## src/rtl/icsp_pkg.sv

```systemverilog
// Shared constants for the PIC24 ICSP host sequencer: command codes, entry key
// and sequencer states.
package icsp_pkg;

  typedef enum logic [1:0] {
    OP_ENTER  = 2'd0,
    OP_SIX    = 2'd1,
    OP_REGOUT = 2'd2,
    OP_EXIT   = 2'd3
  } op_e;

  localparam logic [31:0] ICSP_KEY   = 32'h4D43_4851;
  localparam logic [3:0]  CMD_SIX    = 4'b0000;
  localparam logic [3:0]  CMD_REGOUT = 4'b0001;

  typedef enum logic [3:0] {
    ST_IDLE      = 4'd0,
    ST_MCLR_LO   = 4'd1,
    ST_KEY       = 4'd2,
    ST_MCLR_WAIT = 4'd3,
    ST_SHIFT_CMD = 4'd4,
    ST_SHIFT_OUT = 4'd5,
    ST_TURN      = 4'd6,
    ST_SHIFT_IN  = 4'd7,
    ST_EXIT_LO   = 4'd8,
    ST_FIN       = 4'd9
  } state_e;

endpackage

```

## src/rtl/icsp_bitclk.sv

```systemverilog
// PGC bit-clock: each bit is CLKDIV clk cycles low then CLKDIV high; the ticks
// mark the clk edge on which PGC rises or falls.
module icsp_bitclk #(
  parameter int CLKDIV = 4
) (
  input  logic clk,
  input  logic rstn,
  input  logic en,
  output logic pgc,
  output logic rise,
  output logic fall
);
  localparam logic [8:0] HALF_M1 = 9'(CLKDIV - 1);
  localparam logic [8:0] FULL_M1 = 9'(2 * CLKDIV - 1);

  logic [8:0] cnt_r;
  logic       pgc_r;

  assign rise = en && (cnt_r == HALF_M1);
  assign fall = en && (cnt_r == FULL_M1);
  assign pgc  = pgc_r;

  // Phase counter restarts at every bit boundary; PGC parks low when idle.
  always_ff @(posedge clk or negedge rstn) begin
    if (!rstn) begin
      cnt_r <= 9'd0;
      pgc_r <= 1'b0;
    end else if (!en) begin
      cnt_r <= 9'd0;
      pgc_r <= 1'b0;
    end else begin
      if (fall) cnt_r <= 9'd0;
      else      cnt_r <= cnt_r + 9'd1;
      if (rise)      pgc_r <= 1'b1;
      else if (fall) pgc_r <= 1'b0;
      else           pgc_r <= pgc_r;
    end
  end

endmodule

```

## src/rtl/pic24_icsp_seq.sv

```systemverilog
// PIC24 ICSP host sequencer: runs ENTER, SIX, REGOUT and EXIT commands on the
// PGC/PGD/MCLR pins of a target device.
module pic24_icsp_seq #(
  parameter int CLKDIV = 4,
  parameter int DLY    = 1000
) (
  input  logic        clk,
  input  logic        rstn,
  input  logic        start,
  input  logic [1:0]  op,
  input  logic [23:0] instr,
  output logic        busy,
  output logic        done,
  output logic        err,
  output logic [15:0] dout,
  output logic        dvalid,
  output logic        PGCx,
  output logic        PGDx_out,
  input  logic        PGDx_in,
  output logic        PGDx_dir,
  output logic        MCLRn
);
  import icsp_pkg::*;

  localparam logic [16:0] DLY_M1  = 17'(DLY - 1);
  localparam logic [16:0] DLY2_M1 = 17'(2 * DLY - 1);

  state_e      state_r, state_s;
  op_e         op_r, op_s;
  logic [4:0]  bit_r, bit_s;
  logic [16:0] dly_r, dly_s;
  logic [23:0] instr_r, instr_s;
  logic [15:0] sh_r, sh_s, dout_r, dout_s;
  logic        rej_r, rej_s, entered_r, entered_s;
  logic        pgd_r, pgd_s, dir_r, dir_s, mclrn_r, mclrn_s;
  logic        busy_r, busy_s, done_r, done_s, err_r, err_s, dvalid_r, dvalid_s;
  logic        en_s, rise_s, fall_s, pgc_s;
  logic [3:0]  cmd_s;

  // A rejected command passes through SHIFT_CMD for one cycle without clocking.
  assign en_s  = (state_r inside {ST_KEY, ST_SHIFT_OUT, ST_TURN, ST_SHIFT_IN}) ||
                 ((state_r == ST_SHIFT_CMD) && !rej_r);
  assign cmd_s = (op_r == OP_REGOUT) ? CMD_REGOUT : CMD_SIX;

  icsp_bitclk #(.CLKDIV(CLKDIV)) u_bitclk (
    .clk  (clk),
    .rstn (rstn),
    .en   (en_s),
    .pgc  (pgc_s),
    .rise (rise_s),
    .fall (fall_s)
  );

  // Next-state, datapath and registered-output decode.
  always_comb begin
    state_s   = state_r;
    op_s      = op_r;
    bit_s     = bit_r;
    dly_s     = dly_r;
    instr_s   = instr_r;
    sh_s      = sh_r;
    dout_s    = dout_r;
    rej_s     = rej_r;
    entered_s = entered_r;
    pgd_s     = pgd_r;
    mclrn_s   = mclrn_r;
    dvalid_s  = 1'b0;
    case (state_r)
      ST_IDLE, ST_FIN: begin
        if (start) begin
          op_s    = op_e'(op);
          instr_s = instr;
          bit_s   = 5'd0;
          dly_s   = 17'd0;
          rej_s   = 1'b0;
          case (op_e'(op))
            OP_ENTER: begin
              state_s = ST_MCLR_LO;
              mclrn_s = 1'b0;
            end
            OP_EXIT: begin
              state_s = ST_EXIT_LO;
              mclrn_s = 1'b0;
            end
            default: begin
              state_s = ST_SHIFT_CMD;
              rej_s   = !entered_r;
            end
          endcase
        end else begin
          state_s = ST_IDLE;
        end
      end
      ST_MCLR_LO: begin
        if (dly_r == DLY_M1) begin
          state_s = ST_KEY;
          dly_s   = 17'd0;
        end else begin
          dly_s = dly_r + 17'd1;
        end
      end
      ST_KEY: begin
        if (rise_s) pgd_s = ICSP_KEY[5'd31 - bit_r];
        else        pgd_s = pgd_r;
        if (fall_s && (bit_r == 5'd31)) begin
          state_s = ST_MCLR_WAIT;
          bit_s   = 5'd0;
        end else if (fall_s) begin
          bit_s = bit_r + 5'd1;
        end else begin
          bit_s = bit_r;
        end
      end
      ST_MCLR_WAIT: begin
        // First DLY cycles hold MCLR low, the next DLY let the target settle.
        if (dly_r == DLY_M1) mclrn_s = 1'b1;
        else                 mclrn_s = mclrn_r;
        if (dly_r == DLY2_M1) begin
          state_s   = ST_FIN;
          entered_s = 1'b1;
        end else begin
          dly_s = dly_r + 17'd1;
        end
      end
      ST_SHIFT_CMD: begin
        if (rej_r) begin
          state_s = ST_FIN;
        end else begin
          if (rise_s) pgd_s = cmd_s[bit_r[1:0]];
          else        pgd_s = pgd_r;
          if (fall_s && (bit_r == 5'd3)) begin
            bit_s   = 5'd0;
            state_s = (op_r == OP_REGOUT) ? ST_TURN : ST_SHIFT_OUT;
          end else if (fall_s) begin
            bit_s = bit_r + 5'd1;
          end else begin
            bit_s = bit_r;
          end
        end
      end
      ST_SHIFT_OUT: begin
        if (rise_s) pgd_s = instr_r[bit_r];
        else        pgd_s = pgd_r;
        if (fall_s && (bit_r == 5'd23)) begin
          state_s = ST_FIN;
          bit_s   = 5'd0;
        end else if (fall_s) begin
          bit_s = bit_r + 5'd1;
        end else begin
          bit_s = bit_r;
        end
      end
      ST_TURN: begin
        if (fall_s && (bit_r == 5'd7)) begin
          state_s = ST_SHIFT_IN;
          bit_s   = 5'd0;
        end else if (fall_s) begin
          bit_s = bit_r + 5'd1;
        end else begin
          bit_s = bit_r;
        end
      end
      ST_SHIFT_IN: begin
        if (fall_s) begin
          sh_s  = {PGDx_in, sh_r[15:1]};
          bit_s = bit_r + 5'd1;
          if (bit_r == 5'd15) begin
            state_s  = ST_FIN;
            bit_s    = 5'd0;
            dout_s   = {PGDx_in, sh_r[15:1]};
            dvalid_s = 1'b1;
          end else begin
            dvalid_s = 1'b0;
          end
        end else begin
          sh_s = sh_r;
        end
      end
      ST_EXIT_LO: begin
        if (dly_r == DLY_M1) begin
          state_s   = ST_FIN;
          mclrn_s   = 1'b1;
          entered_s = 1'b0;
        end else begin
          dly_s = dly_r + 17'd1;
        end
      end
      default: state_s = ST_IDLE;
    endcase

    busy_s = !(state_s inside {ST_IDLE, ST_FIN});
    done_s = (state_s == ST_FIN);
    err_s  = (state_s == ST_FIN) && rej_s;
    dir_s  = (state_s inside {ST_KEY, ST_SHIFT_OUT}) ||
             ((state_s == ST_SHIFT_CMD) && !rej_s);
  end

  // State and output registers; reset aborts any command in flight.
  always_ff @(posedge clk or negedge rstn) begin
    if (!rstn) begin
      state_r   <= ST_IDLE;
      op_r      <= OP_ENTER;
      bit_r     <= 5'd0;
      dly_r     <= 17'd0;
      instr_r   <= 24'd0;
      sh_r      <= 16'd0;
      dout_r    <= 16'd0;
      rej_r     <= 1'b0;
      entered_r <= 1'b0;
      pgd_r     <= 1'b0;
      dir_r     <= 1'b0;
      mclrn_r   <= 1'b1;
      busy_r    <= 1'b0;
      done_r    <= 1'b0;
      err_r     <= 1'b0;
      dvalid_r  <= 1'b0;
    end else begin
      state_r   <= state_s;
      op_r      <= op_s;
      bit_r     <= bit_s;
      dly_r     <= dly_s;
      instr_r   <= instr_s;
      sh_r      <= sh_s;
      dout_r    <= dout_s;
      rej_r     <= rej_s;
      entered_r <= entered_s;
      pgd_r     <= pgd_s;
      dir_r     <= dir_s;
      mclrn_r   <= mclrn_s;
      busy_r    <= busy_s;
      done_r    <= done_s;
      err_r     <= err_s;
      dvalid_r  <= dvalid_s;
    end
  end

  assign busy     = busy_r;
  assign done     = done_r;
  assign err      = err_r;
  assign dout     = dout_r;
  assign dvalid   = dvalid_r;
  assign PGCx     = pgc_s;
  assign PGDx_out = pgd_r;
  assign PGDx_dir = dir_r;
  assign MCLRn    = mclrn_r;

endmodule

```

## config.mk

```make
export PLATFORM = ihp-sg13g2
export DESIGN_NAME = pic24_icsp_seq
export DESIGN_NICKNAME = d
export VERILOG_FILES = /design/src/rtl/icsp_pkg.sv /design/src/rtl/icsp_bitclk.sv /design/src/rtl/pic24_icsp_seq.sv
export SDC_FILE = /design/constraint.sdc
export NUM_CORES = 1
export LEC_CHECK = 0
export ABC_AREA = 1
export BUFFER_PORTS_ARGS = -buffer_cell sg13g2_buf_2
export CORE_UTILIZATION = 53
export DETAILED_ROUTE_END_ITERATION = 16
export PLACE_DENSITY_LB_ADDON = 0.3
export SLEW_MARGIN = 10
export SYNTH_ARGS = -nofsm -noshare
export SYNTH_HDL_FRONTEND = slang
export SYNTH_SLANG_ARGS = --single-unit
```

## constraint.sdc

```tcl
create_clock -name clk -period 1.37 [get_ports clk]
set_input_delay 0.2055 -clock clk [delete_from_list [all_inputs] [get_ports clk]]
set_output_delay 0.2055 -clock clk [all_outputs]
set_load 0.05 [all_outputs]
```

==> summary.md, run 1 <==
| Metric | Value |
|---|---|
| Xor/xnor cell area share of the yosys netlist | `0.004772` |
| Min Tclk post-route | `1.414 ns` |
| Synth Net Count | `603` |
| Max-Slew Margin vs Limit | `0.8758` |
| Grt ovf | `0` |
| Vias in the first global route | `around 4.4k` |
| Crit path top cell by count | `nand2_2` |
| H-tree depth | `4` |
| Post-route ant nets | `0` |
| Dominant cells by area after synthesis | `dfrbpq_1, nand2_1, nor2_1, mux2_1, inv_1` |
| Routability-driven placement congestion ratio | `roughly 0.49` |
| Yosys top cell area share | `0.5476` |
| Synth Warn # | `1` |
| Syn Inst Count | `around 570` |
| Worst EP arrival | `between 1.5 and 2 ns` |
| Worst Skew | `0.005958 ns` |
| Total power | `8.883 mW` |
| Clk sinks | `slightly above 100` |
| Antenna violations before repair | `0` |
| Placement Cell Area | `around 0.01 mm^2` |
| CP startpoint kind | `register` |
| Die area | `0.02763 mm^2` |
| Final Hold Viols | `0` |
| CTS Buf Count | `17` |
| Core Area | `0.01678 mm^2` |
| Final instance area | `approximately 0.011 mm^2` |
| Most frequent cells in the layout | `buf_1, dfrbpq_1, inv_1` |
| Failing checks | `fanout limit, setup timing` |
| Final Cycle Share | `1.032` |
| Pwr/cell area | `779.3 mW/mm^2` |
| Most common cell after layout, fill and taps aside | `buf_1` |
| Num tapcells | `0` |
| Post-DP HPWL | `between 10000 and 15000 um` |
| Fin nets | `slightly below 800` |
| DRT Pass-1 Iters | `4` |
| CP endpoint kind | `register` |
| Achievable frequency | `just over 700 MHz` |
| Max-fanout violation count | `1` |
| Placed insts | `around 700` |
| Finished Layout Cells | `around 760` |
| CTS max path bufs | `2` |
| CP Buf/Inv Count | `3` |
| Final worst slack | `-0.04386 ns` |
| Final wirelength | `approximately 17000 um` |
| Critical Path RT | `between 1.5 and 2 ns` |
| Area share of and/or/nand/nor cells after synthesis | `0.2241` |
| Unrepaired setup endpoints after global routing | `true` |
| Routed vias | `between 4k and 5k` |
| Routed length per placed instance | `22.23 um` |
| Hold Path Stages | `2` |
| Clk Latency, worst-skew pair | `approximately 0.34 ns` |
| Root buf cell | `buf_4` |
| Unique masters post-synth | `28` |
| Critical path peak fanout | `5` |
| Status | `finished with violations` |
| Vias/cell | `around 5.8` |
| Max cap viols | `0` |
| Largest area contributor in the netlist | `dfrbpq_1` |
| Fillers | `~800` |
| Syn_area_per_cell | `about 16 um^2` |
| Inserted Diodes | `0` |
| CP max stage delay | `roughly 0.22 ns` |
| First-pass GRT wire length | `roughly 27000 um` |
| Total GRT Usage | `0.08102` |
| DRT iter0 DRCs | `roughly 210` |
| Drt drc | `0` |
| Post-synthesis instance area | `between 0.009 and 0.01 mm^2` |
| Post-synthesis compound-gate area fraction | `0.1031` |
| Largest family of logic cells by synthesized area | `simple AND/OR/NAND/NOR gates` |
| Largest net degree at the start of global routing | `17` |
| Setup Viol. Count Final | `20` |
| Number of cells on the worst reg-to-reg path | `14` |
| Die Ht | `166.2 um` |
| Worst Hold Class | `input port to register` |
| Site Rows | `34` |
| Seq/Total Area, Yosys | `0.5476` |
| P&R area growth vs syn | `24.89%` |
| Mux share of post-synthesis cell area | `0.04971` |
| Leak pwr | `412.5 nW` |
| Slowest CP cell | `dfrbpq_2` |
| # IOs | `54` |
| Share of layout cells above drive strength 1 | `0.2788` |
| CP delay by family, top | `simple AND/OR/NAND/NOR gates` |
| CTS tree | `built` |
| IO Port Bufs | `53` |
| CP Depth | `14` |
| Die Wd | `roughly 170 um` |
| Clk slew on worst S/H paths | `0.04 ns` |
| Max Slew Vio Count | `0` |
| Max IR drop VDD | `0.008216 V` |
| Post-synthesis register bit count | `just over 100` |
| Critical path class | `register to register` |
| Starting Density | `0.5439` |
| Slew @ Worst Pin | `about 0.31 ns` |
| Crit-path cells | `buf_1 -> nand2_2 -> nor2_2 -> nor2_2 -> nand2_2 -> nand2_2 -> nor2b_2 -> nand2_2 -> nor3_2 -> buf_2 -> inv_2 -> nand2_2 -> nand2_2 -> nor2b_1` |
-- kinds of logic (layout without fill, tap and decap cells) --
group,count (synthesis),in the layout
compound gates,98,98
xor+xnor,3,3
buf+inv,99,290
flops,102,102
mux,25,25
simple gates,246,246
-- registers in the layout (all words and copies together), names as in the netlist, 2 cells and up --
name,count
op_r,2
state_r,4
dly_r,17
dout,16
bit_r,5
sh_r,15
u_bitclk.cnt_r,9
instr_r,24
-- repair_timing --
item / 4_1_cts / 5_1_grt
pin swaps: 8 / 26
setup endpoints to repair: 19 / 77
hold buffers: 0 / 0
setup buffers: 18 / 21
gates resized for setup: 27 / 79
-- cells in the mapped netlist --
cell type / count
a21o_1: 1
a21oi_1: 39
a221oi_1: 2
a22oi_1: 21
and2_1: 2
buf_1: 11
buf_2: 2
buf_8: 4
dfrbpq_1: 102
inv_1: 78
inv_2: 4
mux2_1: 25
nand2_1: 81
nand2_2: 10
nand2b_1: 14
nand3_1: 25
nand3b_1: 2
nand4_1: 7
nor2_1: 64
nor2_2: 8
nor2b_1: 13
nor2b_2: 1
nor3_1: 14
nor3_2: 2
nor4_1: 3
o21ai_1: 35
xnor2_1: 2
xor2_1: 1
-- cell type report --
| cell class | instances | area [um^2] | area share |
|---|---|---|---|
| sequential | 102 | 5019 | 0.4403 |
| multi-input combinational | 372 | 3828 | 0.3359 |
| timing repair buffer | 177 | 1608 | 0.1410 |
| inverter | 82 | 468.1 | 0.04107 |
| clock buffer | 21 | 420.9 | 0.03693 |
| clock inverter | 10 | 54.43 | 0.004776 |
-- report_power, final --
part,total (mW),internal [mW],switching [mW]
combinational,2.16,0.977,1.18
clock,1.68,0.936,0.748
sequential,5.04,4.80,0.240
-- routing by layer --
metal	vias to the layer above	track usage	share of wire	wire length, um
Metal1	2344	-	-	-
Metal2	1940	0.2084	0.53	8996
Metal3	140	0.1234	0.42	7104
Metal4	2	0.002455	0.051	874
Metal5	-	0	0.00047	8
-- worst paths after layout --
check	start	endpoint	slack [ns]
worst min register to register	u_bitclk.cnt_r[0]$_DFF_PN0_	u_bitclk.cnt_r[0]$_DFF_PN0_	0.28
worst min-delay path	instr[6]	instr_r[6]$_DFFE_PN0P_	0.06
worst max-delay path	state_r[1]$_DFF_PN0_	busy$_DFF_PN0_	-0.04
max in group asynchronous	rstn	u_bitclk.cnt_r[4]$_DFF_PN0_	0.78
worst max register to register	state_r[1]$_DFF_PN0_	busy$_DFF_PN0_	-0.04
min in group asynchronous	rstn	MCLRn$_DFFE_PN1P_	0.14
-- per-stage QoR --
stage / worst slack (ns) / utilization / setup TNS (ns) / hold WS, ns
floorplan: -0.008645 / - / -0.008645 / 0.2456
global placement: -0.03306 / 0.6083 / -0.05639 / 0.2571
detailed placement: -0.05079 / 0.6083 / -0.1121 / 0.2704
CTS: -0.01230 / 0.6548 / -0.02148 / 0.04218
global route: -0.1490 / 0.6793 / -3.753 / 0.02857
finish: -0.04386 / 0.6793 / -0.3053 / 0.05910
No activity file was read; power rests on OpenSTA's default activity.
==> run 2, diff against run 1 <==
--- a/config.mk
+++ b/config.mk
@@ -9,8 +9,10 @@
 export BUFFER_PORTS_ARGS = -buffer_cell sg13g2_buf_2
 export CORE_UTILIZATION = 53
 export DETAILED_ROUTE_END_ITERATION = 16
+export GPL_ROUTABILITY_DRIVEN = 1
+export HOLD_SLACK_MARGIN = 0.12
 export PLACE_DENSITY_LB_ADDON = 0.3
-export SLEW_MARGIN = 10
+export SLEW_MARGIN = 0
 export SYNTH_ARGS = -nofsm -noshare
 export SYNTH_HDL_FRONTEND = slang
 export SYNTH_SLANG_ARGS = --single-unit
==> run 2 against run 1 <==
Compared with the run above:
- the run still ends with fanout limit, setup timing unresolved
- non-clock buffer count up 27
- clock skew is essentially flat
- fmax shrank 0.16%
- routed wire length up 3.1%
- via count rose by 2.9%
- sequential power about the same
==> summary.md, run 2 (synthesis results as in run 1) <==
| Metric | Value |
|---|---|
| Max reg flops | `24` |
| Min Tclk post-route | `~1.4 ns` |
| Final worst slack | `-0.04612 ns` |
| Die area | `0.02763 mm^2` |
| Fillers | `between 700 and 800` |
| Finished Layout Cells | `slightly below 800` |
| Worst EP arrival | `approximately 1.6 ns` |
| DRT Pass-1 Iters | `4` |
| Num tapcells | `0` |
| Vias/cell | `5.756` |
| CTS Buf Count | `17` |
| Status | `finished with violations` |
| P&R area growth vs syn | `29.72%` |
| Clk sinks | `~100` |
| Final Cycle Share | `1.034` |
| Starting Density | `0.5439` |
| DRT iter0 DRCs | `about 230` |
| Critical path peak fanout | `5` |
| Critical Path RT | `around 1.6 ns` |
| Inserted Diodes | `0` |
| WHS | `roughly 0.14 ns` |
| Worst Skew | `between 0.005 and 0.006 ns` |
| CTS max path bufs | `2` |
| Placement Setup Slack | `-0.05079 ns` |
| Root buf cell | `buf_4` |
| Most frequent cells in the layout | `buf_1, dfrbpq_1, inv_1` |
| Largest net degree at the start of global routing | `17` |
| IO Port Bufs | `53` |
| Site Rows | `34` |
| Pwr/cell area | `754.8 mW/mm^2` |
| Grt ovf | `0` |
| # IOs | `between 50 and 60` |
| Most common cell after layout, fill and taps aside | `buf_1` |
| CTS tree | `built` |
| Final Hold Viols | `0` |
| Total GRT Usage | `0.08322` |
| CP endpoint kind | `register` |
| Post-DP HPWL | `approximately 12000 um` |
| Routed vias | `4553` |
| Placed insts | `approximately 700` |
| Worst Hold Class | `input port to async pin` |
| Clk Latency, worst-skew pair | `0.34 ns` |
| Die Wd | `between 150 and 200 um` |
| Share of layout cells above drive strength 1 | `0.2693` |
| Fin nets | `809` |
| Setup Viol. Count Final | `22` |
| Max cap viols | `0` |
| First-pass GRT wire length | `between 20000 and 30000 um` |
| Reg with most FFs | `instr_r` |
| Critical path class | `register to register` |
| Unrepaired setup endpoints after global routing | `true` |
| Failing checks | `fanout limit, setup timing` |
| Max-Slew Margin vs Limit | `0.8795` |
| Drt drc | `0` |
| Die Ht | `166.2 um` |
| Post-route ant nets | `0` |
| Routability-driven placement congestion ratio | `about 0.49` |
| Clk slew on worst S/H paths | `~0.04 ns` |
| Final wirelength | `17510 um` |
| Max IR drop VDD | `just over 0.008 V` |
| Antenna violations before repair | `0` |
| CP startpoint kind | `register` |
| Max-fanout violation count | `1` |
| Max Slew Vio Count | `0` |
| Core Area | `around 0.017 mm^2` |
| Achievable frequency | `between 700 and 800 MHz` |
| Slew @ Worst Pin | `around 0.30 ns` |
| Routed length per placed instance | `between 20 and 25 um` |
| Vias in the first global route | `4494` |
| Leak pwr | `398.0 nW` |
| H-tree depth | `4` |
-- run 2: metrics by stage --
stage	util	TNS [ns]	cell area, um^2	power (mW)
finish	0.7056	-0.3464	11840	8.936
detailed placement	0.6083	-0.1121	10210	6.945
global route	0.7056	-3.783	11840	9.333
CTS	0.6811	-0.02148	11430	8.722
floorplan	-	-0.008645	9137	6.295
global placement	0.6083	-0.05639	10210	6.885
-- run 2: path summary, 6_finish.rpt --
| path | from | endpoint | slack [ns] | cells after the start |
|---|---|---|---|---|
| max in group asynchronous | rstn | u_bitclk.cnt_r[3]$_DFF_PN0_ | 0.78 | 3 |
| min in group clk | u_bitclk.cnt_r[0]$_DFF_PN0_ | u_bitclk.cnt_r[0]$_DFF_PN0_ | 0.28 | 1 |
| hold / removal | rstn | MCLRn$_DFFE_PN1P_ | 0.14 | 1 |
| setup reg to reg | state_r[1]$_DFF_PN0_ | busy$_DFF_PN0_ | -0.05 | 14 |
| setup / recovery | state_r[1]$_DFF_PN0_ | busy$_DFF_PN0_ | -0.05 | 14 |
| hold reg to reg | u_bitclk.cnt_r[0]$_DFF_PN0_ | u_bitclk.cnt_r[0]$_DFF_PN0_ | 0.28 | 1 |
-- run 2: critical path, cell delays in order (launching register included) --
cell      delay (ns)
dfrbpq_2        0.22
buf_1           0.10
nand2_2         0.10
nor2_2          0.09
nor2_2          0.06
nand2_2         0.06
nand2_2         0.07
nor2b_2         0.08
nand2_2         0.07
nor3_2          0.12
buf_2           0.12
inv_2           0.03
nand2_2         0.05
nand2_2         0.07
nor2b_1         0.08
-- run 2: what timing repair did --
| item | 4_1_cts | 5_1_grt |
|---|---|---|
| pin swaps | 8 | 26 |
| gates resized for setup | 27 | 79 |
| endpoints found under the hold margin | 28 | 0 |
| hold buffers | 27 | 0 |
| endpoints found under the setup margin | 19 | 80 |
| setup buffers | 18 | 21 |
-- run 2: power by group --
group / total [mW] / switching (mW) / internal, mW
Sequential: 5.04 / 0.241 / 4.80
Combinational: 2.21 / 1.20 / 1.02
Clock: 1.68 / 0.744 / 0.936
-- run 2: final cells by class --
cell class	instances	area (um^2)	share of cell area
Clock inverter	10	54.43	0.004598
Timing Repair Buffer	204	2048	0.1730
Multi-Input combinational cell	372	3828	0.3234
Clock buffer	21	420.9	0.03556
Sequential cell	102	5019	0.4239
Inverter	82	468.1	0.03954
-- run 2: routing by layer --
metal	wire (um)	track usage	up-vias
Metal5	0	0	-
Metal4	822	0.002455	0
Metal3	7172	0.1227	144
Metal2	9519	0.2195	2008
Metal1	-	-	2401
